===== src/rtl/write_resp_order.sv =====
// Write-response reorder buffer: tracks outstanding AW transactions in
// acceptance order and returns B responses upstream in that same order.
// Downstream B responses may arrive in any order and are parked in the queue.
module write_resp_order #(
  parameter int unsigned DEPTH  = 8,
  parameter int unsigned ID_W   = 4,
  parameter int unsigned RESP_W = 2
) (
  input  logic                       clk,
  input  logic                       rst_n,
  input  logic                       aw_fire,
  input  logic [ID_W-1:0]            aw_id,
  output logic                       aw_allow,
  input  logic                       m_bvalid,
  output logic                       m_bready,
  input  logic [ID_W-1:0]            m_bid,
  input  logic [RESP_W-1:0]          m_bresp,
  output logic                       s_bvalid,
  input  logic                       s_bready,
  output logic [ID_W-1:0]            s_bid,
  output logic [RESP_W-1:0]          s_bresp,
  output logic [$clog2(DEPTH):0]     occupancy,
  output logic                       err_unexpected
);

  localparam int unsigned PW = $clog2(DEPTH);
  localparam int unsigned CW = PW + 1;

  typedef enum logic [1:0] {StEmpty, StActive, StFull} state_e;

  state_e            state_q, state_d;
  logic [CW-1:0]     count_q, count_d;
  logic [PW-1:0]     wr_ptr_q, wr_ptr_d;
  logic [PW-1:0]     rd_ptr_q, rd_ptr_d;
  logic [DEPTH-1:0]  valid_q, valid_d;
  logic [DEPTH-1:0]  done_q, done_d;
  logic [ID_W-1:0]   id_q   [DEPTH];
  logic [ID_W-1:0]   id_d   [DEPTH];
  logic [RESP_W-1:0] resp_q [DEPTH];
  logic [RESP_W-1:0] resp_d [DEPTH];
  logic              m_bready_q;
  logic              err_q;

  logic              alloc, b_acc, head_done, pop;
  logic              match_found;
  logic [PW-1:0]     match_idx;
  logic [PW-1:0]     idx;

  // aw_allow comes straight from the state register, so a pop in FULL
  // reopens the AW channel only on the following cycle.
  assign aw_allow       = (state_q != StFull);
  assign m_bready       = m_bready_q;
  assign err_unexpected = err_q;
  assign occupancy      = count_q;

  assign alloc     = aw_fire & aw_allow;
  assign b_acc     = m_bvalid & m_bready_q;
  assign head_done = valid_q[rd_ptr_q] & done_q[rd_ptr_q];
  assign pop       = head_done & s_bready;

  assign s_bvalid = head_done;
  assign s_bid    = head_done ? id_q[rd_ptr_q]   : '0;
  assign s_bresp  = head_done ? resp_q[rd_ptr_q] : '0;

  // Oldest-first search for a pending entry with a matching id; scanning
  // starts at the head so the first hit is the oldest outstanding AW.
  always_comb begin
    match_found = 1'b0;
    match_idx   = '0;
    idx         = '0;
    for (int unsigned i = 0; i < DEPTH; i++) begin
      idx = rd_ptr_q + PW'(i);
      if (!match_found && valid_q[idx] && !done_q[idx] && (id_q[idx] == m_bid)) begin
        match_found = 1'b1;
        match_idx   = idx;
      end
    end
  end

  // Occupancy FSM next state: count and state move together.
  always_comb begin
    count_d = count_q;
    unique case ({alloc, pop})
      2'b10:   count_d = count_q + 1'b1;
      2'b01:   count_d = count_q - 1'b1;
      default: count_d = count_q;
    endcase
    if (count_d == '0) begin
      state_d = StEmpty;
    end else if (count_d == CW'(DEPTH)) begin
      state_d = StFull;
    end else begin
      state_d = StActive;
    end
  end

  // Queue entry and pointer next state. Pop, allocate and mark always hit
  // distinct slots: the head is already done, and the write slot is free.
  always_comb begin
    valid_d  = valid_q;
    done_d   = done_q;
    id_d     = id_q;
    resp_d   = resp_q;
    wr_ptr_d = wr_ptr_q;
    rd_ptr_d = rd_ptr_q;
    if (pop) begin
      valid_d[rd_ptr_q] = 1'b0;
      done_d[rd_ptr_q]  = 1'b0;
      rd_ptr_d          = rd_ptr_q + 1'b1;
    end
    if (alloc) begin
      valid_d[wr_ptr_q] = 1'b1;
      done_d[wr_ptr_q]  = 1'b0;
      id_d[wr_ptr_q]    = aw_id;
      wr_ptr_d          = wr_ptr_q + 1'b1;
    end
    if (b_acc && match_found) begin
      done_d[match_idx] = 1'b1;
      resp_d[match_idx] = m_bresp;
    end
  end

  // State registers; reset drops every pending entry immediately.
  always_ff @(posedge clk or negedge rst_n) begin
    if (!rst_n) begin
      state_q    <= StEmpty;
      count_q    <= '0;
      wr_ptr_q   <= '0;
      rd_ptr_q   <= '0;
      valid_q    <= '0;
      done_q     <= '0;
      id_q       <= '{default: '0};
      resp_q     <= '{default: '0};
      m_bready_q <= 1'b0;
      err_q      <= 1'b0;
    end else begin
      state_q    <= state_d;
      count_q    <= count_d;
      wr_ptr_q   <= wr_ptr_d;
      rd_ptr_q   <= rd_ptr_d;
      valid_q    <= valid_d;
      done_q     <= done_d;
      id_q       <= id_d;
      resp_q     <= resp_d;
      m_bready_q <= 1'b1;
      err_q      <= b_acc & ~match_found;
    end
  end

endmodule


===== config.mk =====
export PLATFORM = asap7
export DESIGN_NAME = write_resp_order
export DESIGN_NICKNAME = d
export VERILOG_FILES = /design/src/rtl/write_resp_order.sv
export SDC_FILE = /design/constraint.sdc
export NUM_CORES = 1
export LEC_CHECK = 0
export ABC_CLOCK_PERIOD_IN_PS = 1167
export BUFFER_PORTS_ARGS = -buffer_cell BUFx2_ASAP7_75t_R
export CAP_MARGIN = 20
export CORE_UTILIZATION = 50
export CORNER = BC
export CTS_CLUSTER_DIAMETER = 30
export DETAILED_ROUTE_END_ITERATION = 6
export PLACE_DENSITY = 0.71
export SETUP_SLACK_MARGIN = 2.0
export SYNTH_ARGS = -nofsm -noshare
export SYNTH_HDL_FRONTEND = slang
export SYNTH_SLANG_ARGS = --single-unit

===== constraint.sdc =====
# times in ps, capacitances in fF
create_clock -name clk -period 1167 [get_ports clk]
set_clock_uncertainty 5 [all_clocks]
set_input_delay 233.4 -clock clk [delete_from_list [all_inputs] [get_ports clk]]
set_output_delay 233.4 -clock clk [all_outputs]
set_load 5 [all_outputs]

---- Word-level counts from Yosys, hierarchy flattened ----
Index checks and enable logic that the tools add are counted.
storage, ports and cells
  register bits after elaboration ......... 78
  input bits .............................. 15
  output and inout bits ................... 14
  logic and storage cells ................. 236
operators by class
  $add $sub $neg .......................... 10
  $lt $le $gt $ge ......................... 25
  eq/ne operators ......................... 12
  mux-type cells .......................... 97
  bitwise logic cells ..................... 23
  reduce and logical (&&, ||, !) cells .... 45
operators by type and width
  operator                                                                             count
  4-bit binary-select mux with 3-bit select                                            8
  4-bit 2-to-1 mux                                                                     18
  1-bit binary-select mux with 3-bit select                                            16
  4-bit greater-or-equal comparator, second input constant                             10
  3-bit by 4-bit < comparator with 1-bit output, second input constant                 10
  8-bit 2-to-1 mux                                                                     5
  3-bit NOT with 4-bit output                                                          10
  32-bit bitwise mux                                                                   1
  4-bit equality test                                                                  8
  1-bit logical AND                                                                    29
  1-bit 2-to-1 mux                                                                     27
  8-bit AND                                                                            3
  3-bit 2-to-1 mux                                                                     8
  16-bit bitwise mux                                                                   1
  8-bit NOT                                                                            2
  8-bit bitwise OR                                                                     2
  1-bit logical NOT                                                                    15
  3-bit adder, second input constant                                                   4
  4-bit demux with 3-bit select                                                        1
  2-bit 2-to-1 mux                                                                     6
  1-bit demux with 3-bit select                                                        3
  3-bit by 1-bit greater-or-equal comparator with 1-bit output, second input constant  3
  4-bit by 1-bit < comparator with 1-bit output, second input constant                 2
  4-bit one-hot mux with 2 select lines                                                1
  other kinds (13)                                                                     19

---- Longest topological paths before layout ----
Gate-level depths: netlist of the first run.
  word-level depth ........................ 48
  gate-level depth with buffers ........... 16

---- Worst setup path before layout of the first run ----
Ideal clock, no wire load.
  path type ............................... input -> register
  start point ............................. input port m_bid[2]
  end point ............................... register resp_q[12] (netlist name)
  data arrival time ....................... 503.7 ps
  data required time ...................... 1147.4 ps
  setup slack ............................. 643.6 ps
  stages .................................. 12
  path buffers ............................ 3
  cell sequence ........................... BUFx2 INVx1 BUFx2 XNOR2x2 OR5x2 OR4x1 AO21x1 AND2x2 NAND3x1 BUFx6f OR2x2 OA21x2
on the way
  word-level cells in the longest chain between the ends .. 44
  elaborated cells on any way between the ends .. 61
  classes of those cells .................. 2 x order compare; 8 x eq/ne; 19 x mux; 1 x bitwise; 31 x reduce/logical
ends and longest elaborated chain
  what                                                                                                                             RTL line  source
  from (decl)                                                                                                                      16        input logic [ID_W-1:0] m_bid,
  4-bit equality test                                                                                                              73        if (!match_found && valid_q[idx] && !done_q[idx] && (id_q[idx] == m_bid)) begin
  1-bit logical AND                                                                                                                73
  1-bit 2-to-1 mux                                                                                                                 73
  1-bit logical NOT                                                                                                                73
  1-bit logical AND (3 in series)                                                                                                  73
  1-bit 2-to-1 mux                                                                                                                 73
  1-bit logical NOT                                                                                                                73
  1-bit logical AND (3 in series)                                                                                                  73
  [... 22 more ...]                                                                                                                n/a
  1-bit logical AND (3 in series)                                                                                                  73
  3-bit 2-to-1 mux                                                                                                                 73
  3-bit NOT with 4-bit output (implied by the code)                                                                                119       resp_d[match_idx] = m_bresp;
  4-bit greater-or-equal comparator (implied by the code) / 4-bit by 1-bit < comparator with 1-bit output (equally long branches)  119
  1-bit logical AND (implied by the code)                                                                                          119
  2-bit 2-to-1 mux (implied by the code)                                                                                           119
  2-bit demux with 3-bit select                                                                                                    119
  16-bit bitwise mux                                                                                                               119
  to (signal assigned)                                                                                                             144       resp_q <= resp_d;
  to (decl)                                                                                                                        39        logic [RESP_W-1:0] resp_q [DEPTH];
Several ways; a longest one is shown, not always the timed one.
A chain may end at the register's enable or synchronous reset.

---- Worst setup path after layout of the first run ----
  start point ............................. register rd_ptr_q[1]
  end point ............................... output port s_bresp[1]
on the way
  word-level cells in the longest chain between the ends .. 5
  elaborated cells on any way between the ends .. 10
  classes of those cells .................. 8 x mux; 2 x bitwise
ends and longest elaborated chain
  what                                                  RTL line  source
  from (decl)                                           34        logic [PW-1:0] rd_ptr_q, rd_ptr_d;
  from (signal assigned)                                140       rd_ptr_q <= rd_ptr_d;
  3-bit NOT with 4-bit output (implied by the code)     63        assign s_bresp = head_done ? resp_q[rd_ptr_q] : '0;
  2-bit binary-select mux with 3-bit select             63
  2-bit 2-to-1 mux (implied by the code) (2 in series)  63
  2-bit 2-to-1 mux (*)                                  63
  to (decl)                                             21        output logic [RESP_W-1:0] s_bresp,
Mark *: on every way between the ends. The rest lies on a longest branch, timed or not. The select of a mux whose other input is x is not followed.

==> run metrics, run 1 <==
status=finished clean; area leader, netlist=DFFASRHQNx1; Hold Crit Class=flip-flop to flip-flop; Chip Width=16.36 microns; synthesis warning total=1; Synth top area share=0.2870; first-pass GRT wire length=~3.7 mm; IO Count=29; Post-DRT Antenna Nets=0; critical path type=flip-flop to primary output; CTS root buf=BUFx4; number of cells on the critical path=8; die area=between 200 and 300 sq um; M4 usage=0.02465; ys async rst share=1.000; Post CTS Setup Buffer Count=0; reg2reg start=rd_ptr_q[1]$_DFFE_PN0P_; Hold Buf Count CTS=0; post-CTS sizing=0; grt M2 use=0.2808; Post-synth top flop=DFFASRHQNx1; Reg area=around 30 sq um; post-DP HPWL=roughly 1.8 mm; worst hold margin=~34 ps; Placed Instance Area=107.5 sq um; Buf+Inv Stages, Crit Path=3; register-to-register setup slack=650 ps; syn_area_per_cell=around 0.12 sq um; GRT Util Overall=0.1094; filler instances=around 1.2k; Final Cycle Share=0.5236; worst setup path start=rd_ptr_q[1]$_DFFE_PN0P_; MaxCap Viol Count=0; relative slew slack=0.2439; RR Endpoint=resp_q[13]$_DFFE_PN0P_; CTS sink cnt=~80; area growth from synthesis to final layout=6.311%; CP max stage cell=INVx2; ANT cells=0; grt peak-use layer=M2; 1st-pass router iterations=4; via count=8070; Arr. time, crit path=about 370 ps; synth top area cells=DFFASRHQNx1 29%, OA211x2 7.6%, XNOR2x2 6.5%; Fin Setup TNS=0 ps; Fin. Hold Viols=0; crit-path max FO=121; DRC Markers=0; grt M3 use=0.2104; required time worst endpoint=929 ps; mapped cell area=around 100 sq um; RSZ-0062 raised after global routing=false; post-DR wirelength/cell=2.405 microns; FP Rows=52; largest net degree at the start of global routing=about 120; Yosys cell types=44; Clock Path Buffers=2; htree depth=3; Setup violations, final=0; CTS Buf Count=9; Max Fclk=1637 MHz; share of cells above drive strength 1=0.3341; synthesized instance count=825; Cell Chain, Critical Path=BUFx6f > INVx2 > AO211x2 > OAI21x1 > OA21x2 > AO21x1 > OA211x2 > BUFx2; Via density=8.030; CP startpoint kind=flip-flop; clock transition at the registers of the reported paths=20 ps; sequential area share after synthesis=0.2870; Multi-input gate area=about 66 sq um; Critical Path Max Stage Delay=64 ps; crit path capture=s_bresp[1]; final slew viol count=0; crit path capture type=primary output; RePlAce Congestion=just over 0.6; worst-margin pin slew=~240 ps; FF-to-FF path depth=13; fin area=109.5 sq um; Yosys reg bits=a little under 80; initial core utilization=0.5128; # port buffers=28; crit-path leading delay family=compound AO/OA/AOI/OAI gates; Clock Latency Late Sink=50 ps; GRT Residual Overflow=0; WL final=between 2 and 2.5 mm; vias in the first global route=6867; Core Box Area=~200 sq um; Iter 0 DRT Violations=228; Die Y=16.36 microns; fin crit period=~610 ps; nets=912; CTS tree=built
per-layer routing:
metal	wire length, microns	part of all wire	vias to the layer above
M5	34	0.014	0
M7	0	0	-
M2	947	0.39	4495
M3	1162	0.48	550
M6	0	0	0
M4	272	0.11	34
M1	-	-	2991
flip-flops by register name (all words and copies together), names as in the netlist:
name / cells
state_q: 2
m_bready: 1
wr_ptr_q: 3
occupancy: 4
done_q: 8
rd_ptr_q: 3
resp_q: 16
id_q: 32
err_unexpected: 1
valid_q: 8
placed cells by master (no fill, tap or decap), drive strengths merged, types with 41 or more instances in the layout:
master     instances
AND2              54
OR3               62
TIEHI             79
XNOR2             42
NAND2             64
OA21              54
DFFASRHQN         78
AO21              72
INV               83
BUF               41
OA211             67
synthesized netlist by cell type (10+ instances only):
cell	count
NAND2x1	64
AND2x2	53
INVx1	76
BUFx3	11
AND3x1	22
OR2x2	15
AOI21x1	10
OAI21x1	25
AND4x1	21
NOR2x1	34
AO21x1	72
OA21x2	54
OR3x1	62
XNOR2x2	42
DFFASRHQNx1	78
OR4x1	14
BUFx2	30
OA211x2	67
area by class of cell:
cell class | instances | area share
Multi-Input combinational cell | 618 | 0.5987
Sequential cell | 78 | 0.2699
Tie cell | 79 | 0.03155
Inverter | 78 | 0.03141
Tap cell | 104 | 0.02769
Timing Repair Buffer | 32 | 0.02236
Clock inverter | 7 | 0.009983
Clock buffer | 9 | 0.008385
through the flow:
step,util,worst slack (ps),std cells
floorplan,-,643.6,903
global placement,0.5352,588.5,989
detailed placement,0.5352,585.1,989
CTS,0.5452,546.7,1005
global route,0.5452,537.7,1005
finish,0.5452,556.0,1005
worst min path at each step:
stage / startpoint / end / slack, ps / cells past startpoint
3_3_place_gp: valid_q[0]$_DFF_PN0_ / valid_q[0]$_DFF_PN0_ / 33 / 1
4_1_cts: valid_q[0]$_DFF_PN0_ / valid_q[0]$_DFF_PN0_ / 34 / 1
3_5_place_dp: valid_q[0]$_DFF_PN0_ / valid_q[0]$_DFF_PN0_ / 34 / 1
6_report: valid_q[0]$_DFF_PN0_ / valid_q[0]$_DFF_PN0_ / 34 / 1
2_1_floorplan: valid_q[0]$_DFF_PN0_ / valid_q[0]$_DFF_PN0_ / 32 / 1
5_1_grt: valid_q[0]$_DFF_PN0_ / valid_q[0]$_DFF_PN0_ / 36 / 1
worst register-to-register path, stage delays in order (launching register included):
cell and delay, ps:
DFFASRHQNx1 44, BUFx6f 36, XOR2x2 134, AND2x2 26, AO22x1 24, OR3x1 22
AND5x1 22, AND2x2 21, OR4x1 35, AO21x1 19, AND2x2 17, NAND3x1 44
OR2x2 39, OA21x2 16
cells by family after synthesis:
group | Yosys count | synth area share
adders and majority gates | 1 | 0.001981
xor gates and xnor gates | 46 | 0.07160
and+or+nand+nor | 308 | 0.2796
other | 1 | 0.0004245
buffers and inverters | 128 | 0.07613
DFF | 78 | 0.2870
AOI/OAI and AO/OA | 263 | 0.2833
Power of run 1 is not shown: default switching activity piles up to over one toggle a cycle in this logic, so the estimate is an artifact.
==> run 2: changes to the inputs <==
- ABC_CLOCK_PERIOD_IN_PS: 1167 -> 585
- clock period: 1167 -> 585 ps (I/O delays scaled with it)
==> run metrics, run 2 (synthesis results as in run 1) <==
status=finished clean; GRT Util Overall=0.1136; fin crit period=498.3 ps; ANT cells=0; IO Count=29; GRT Residual Overflow=0; Chip Width=between 15 and 20 microns; commonest non-fill, non-tap cell in the layout=TIEHIx1; crit-path max FO=22; most frequent cells in the layout=79 x TIEHIx1, 78 x DFFASRHQNx1, 76 x INVx1, 72 x AO21x1, 67 x OA211x2; Post CTS Setup Buffer Count=0; reg2reg start=rd_ptr_q[0]$_DFFE_PN0P_; post-DR wirelength/cell=2.454 microns; RePlAce Congestion=0.5998; Largest Register=id_q; crit path capture type=primary output; first-pass GRT wire length=3.829 mm; Fin. Hold Viols=0; htree depth=3; die area=267.5 sq um; Post-DRT Antenna Nets=0; share of cells above drive strength 1=0.3392; Hold Buf Count CTS=0; post-CTS sizing=0; initial core utilization=0.5128; crit path capture=s_bresp[0]; worst setup path start=rd_ptr_q[1]$_DFFE_PN0P_; Setup violations, final=0; M2 wire length=980 microns; area growth from synthesis to final layout=6.750%; critical path type=flip-flop to primary output; biggest regs=id_q x32, resp_q x16; Via density=between 8 and 9; Clock Path Buffers=2; CTS tree=built; Final Cycle Share=0.8518; CP startpoint kind=flip-flop; worst-margin pin slew=157.7 ps; Iter 0 DRT Violations=320; # port buffers=28; Core Box Area=around 200 sq um; required time worst endpoint=463 ps; Hold Crit Class=flip-flop to flip-flop; vias in the first global route=6991; WL final=2.483 mm; DR WL M3=1.169 mm; relative slew slack=0.5072; Arr. time, crit path=376 ps; Clock Latency Late Sink=51 ps; CTS Buf Count=9; FP Rows=between 50 and 60; via count=around 8.3k; DRC Markers=0; final slew viol count=0; nets=919; Die Y=about 16 microns; MaxCap Viol Count=0; post-DP HPWL=about 1.8 mm; max reg flops=32; register-to-register setup slack=101 ps; DR WL M4=roughly 300 microns; clock transition at the registers of the reported paths=between 15 and 20 ps; worst hold margin=33.09 ps; CTS root buf=BUFx4; RR Endpoint=resp_q[13]$_DFFE_PN0P_; final core utilization=0.5475; 1st-pass router iterations=4; RSZ-0062 raised after global routing=false; CTS sink cnt=78; FF-to-FF path depth=13; largest net degree at the start of global routing=61; Fin Setup TNS=0 ps; Max Fclk=2007 MHz
## run 2: changes by cell type in the layout (fill, tap and decap cells not counted)
cell          previous run  this run
BUFx3                    3         8
BUFx2                   28        29
BUFx6f                   1         3
INVx5                    2         1
INVx3                    3         2
CKINVDCx6p67             1         0
INVx4                    0         2
## run 2: cell type report
type                    instances  area, sq um
clock inverters                 6       0.7436
multi-input cells             618        65.58
tie cells                      79        3.455
well taps                     104        3.033
fillers                      1127        90.92
repair buffers                 39        3.178
clock buffers                  10       0.9914
flip-flops and latches         78        29.57
inverters                      78        3.441
## run 2: routing by layer
layer  vias up  part of all wire  track usage
M6           0           0.00081            0
M3         608              0.47       0.2136
M2        4619              0.39       0.2995
M7           -                 0            0
M4          47              0.12      0.02421
M5           2             0.016      0.01884
M1        3004                 -            -
## run 2: metrics by stage
stage / cell area, sq um / setup slack [ps] / std cells
after global placement: 108.3 / 112.5 / 996
after detailed placement: 108.3 / 109.0 / 996
final: 110.0 / 86.72 / 1012
after global routing: 110.0 / 73.65 / 1012
after floorplan: 106.4 / 178.0 / 903
after CTS: 110.0 / 91.56 / 1012
## run 2: how the worst min path moves through the flow
stage | start | end | slack [ps] | depth (start not counted)
after global routing | valid_q[0]$_DFF_PN0_ | valid_q[0]$_DFF_PN0_ | 34 | 1
after detailed placement | valid_q[0]$_DFF_PN0_ | valid_q[0]$_DFF_PN0_ | 33 | 1
final | valid_q[0]$_DFF_PN0_ | valid_q[0]$_DFF_PN0_ | 33 | 1
after global placement | valid_q[0]$_DFF_PN0_ | valid_q[0]$_DFF_PN0_ | 33 | 1
after floorplan | valid_q[0]$_DFF_PN0_ | valid_q[0]$_DFF_PN0_ | 32 | 1
after CTS | valid_q[0]$_DFF_PN0_ | valid_q[0]$_DFF_PN0_ | 33 | 1
## run 2: worst max-delay path, cell delays in order (launching register included)
cell and delay (ps):
DFFASRHQNx1 91, INVx2 63, AO211x2 41, OAI21x1 9, OA21x2 17, AO21x1 36
OA211x2 43, BUFx2 20
Power of run 2 is left out for the same reason.
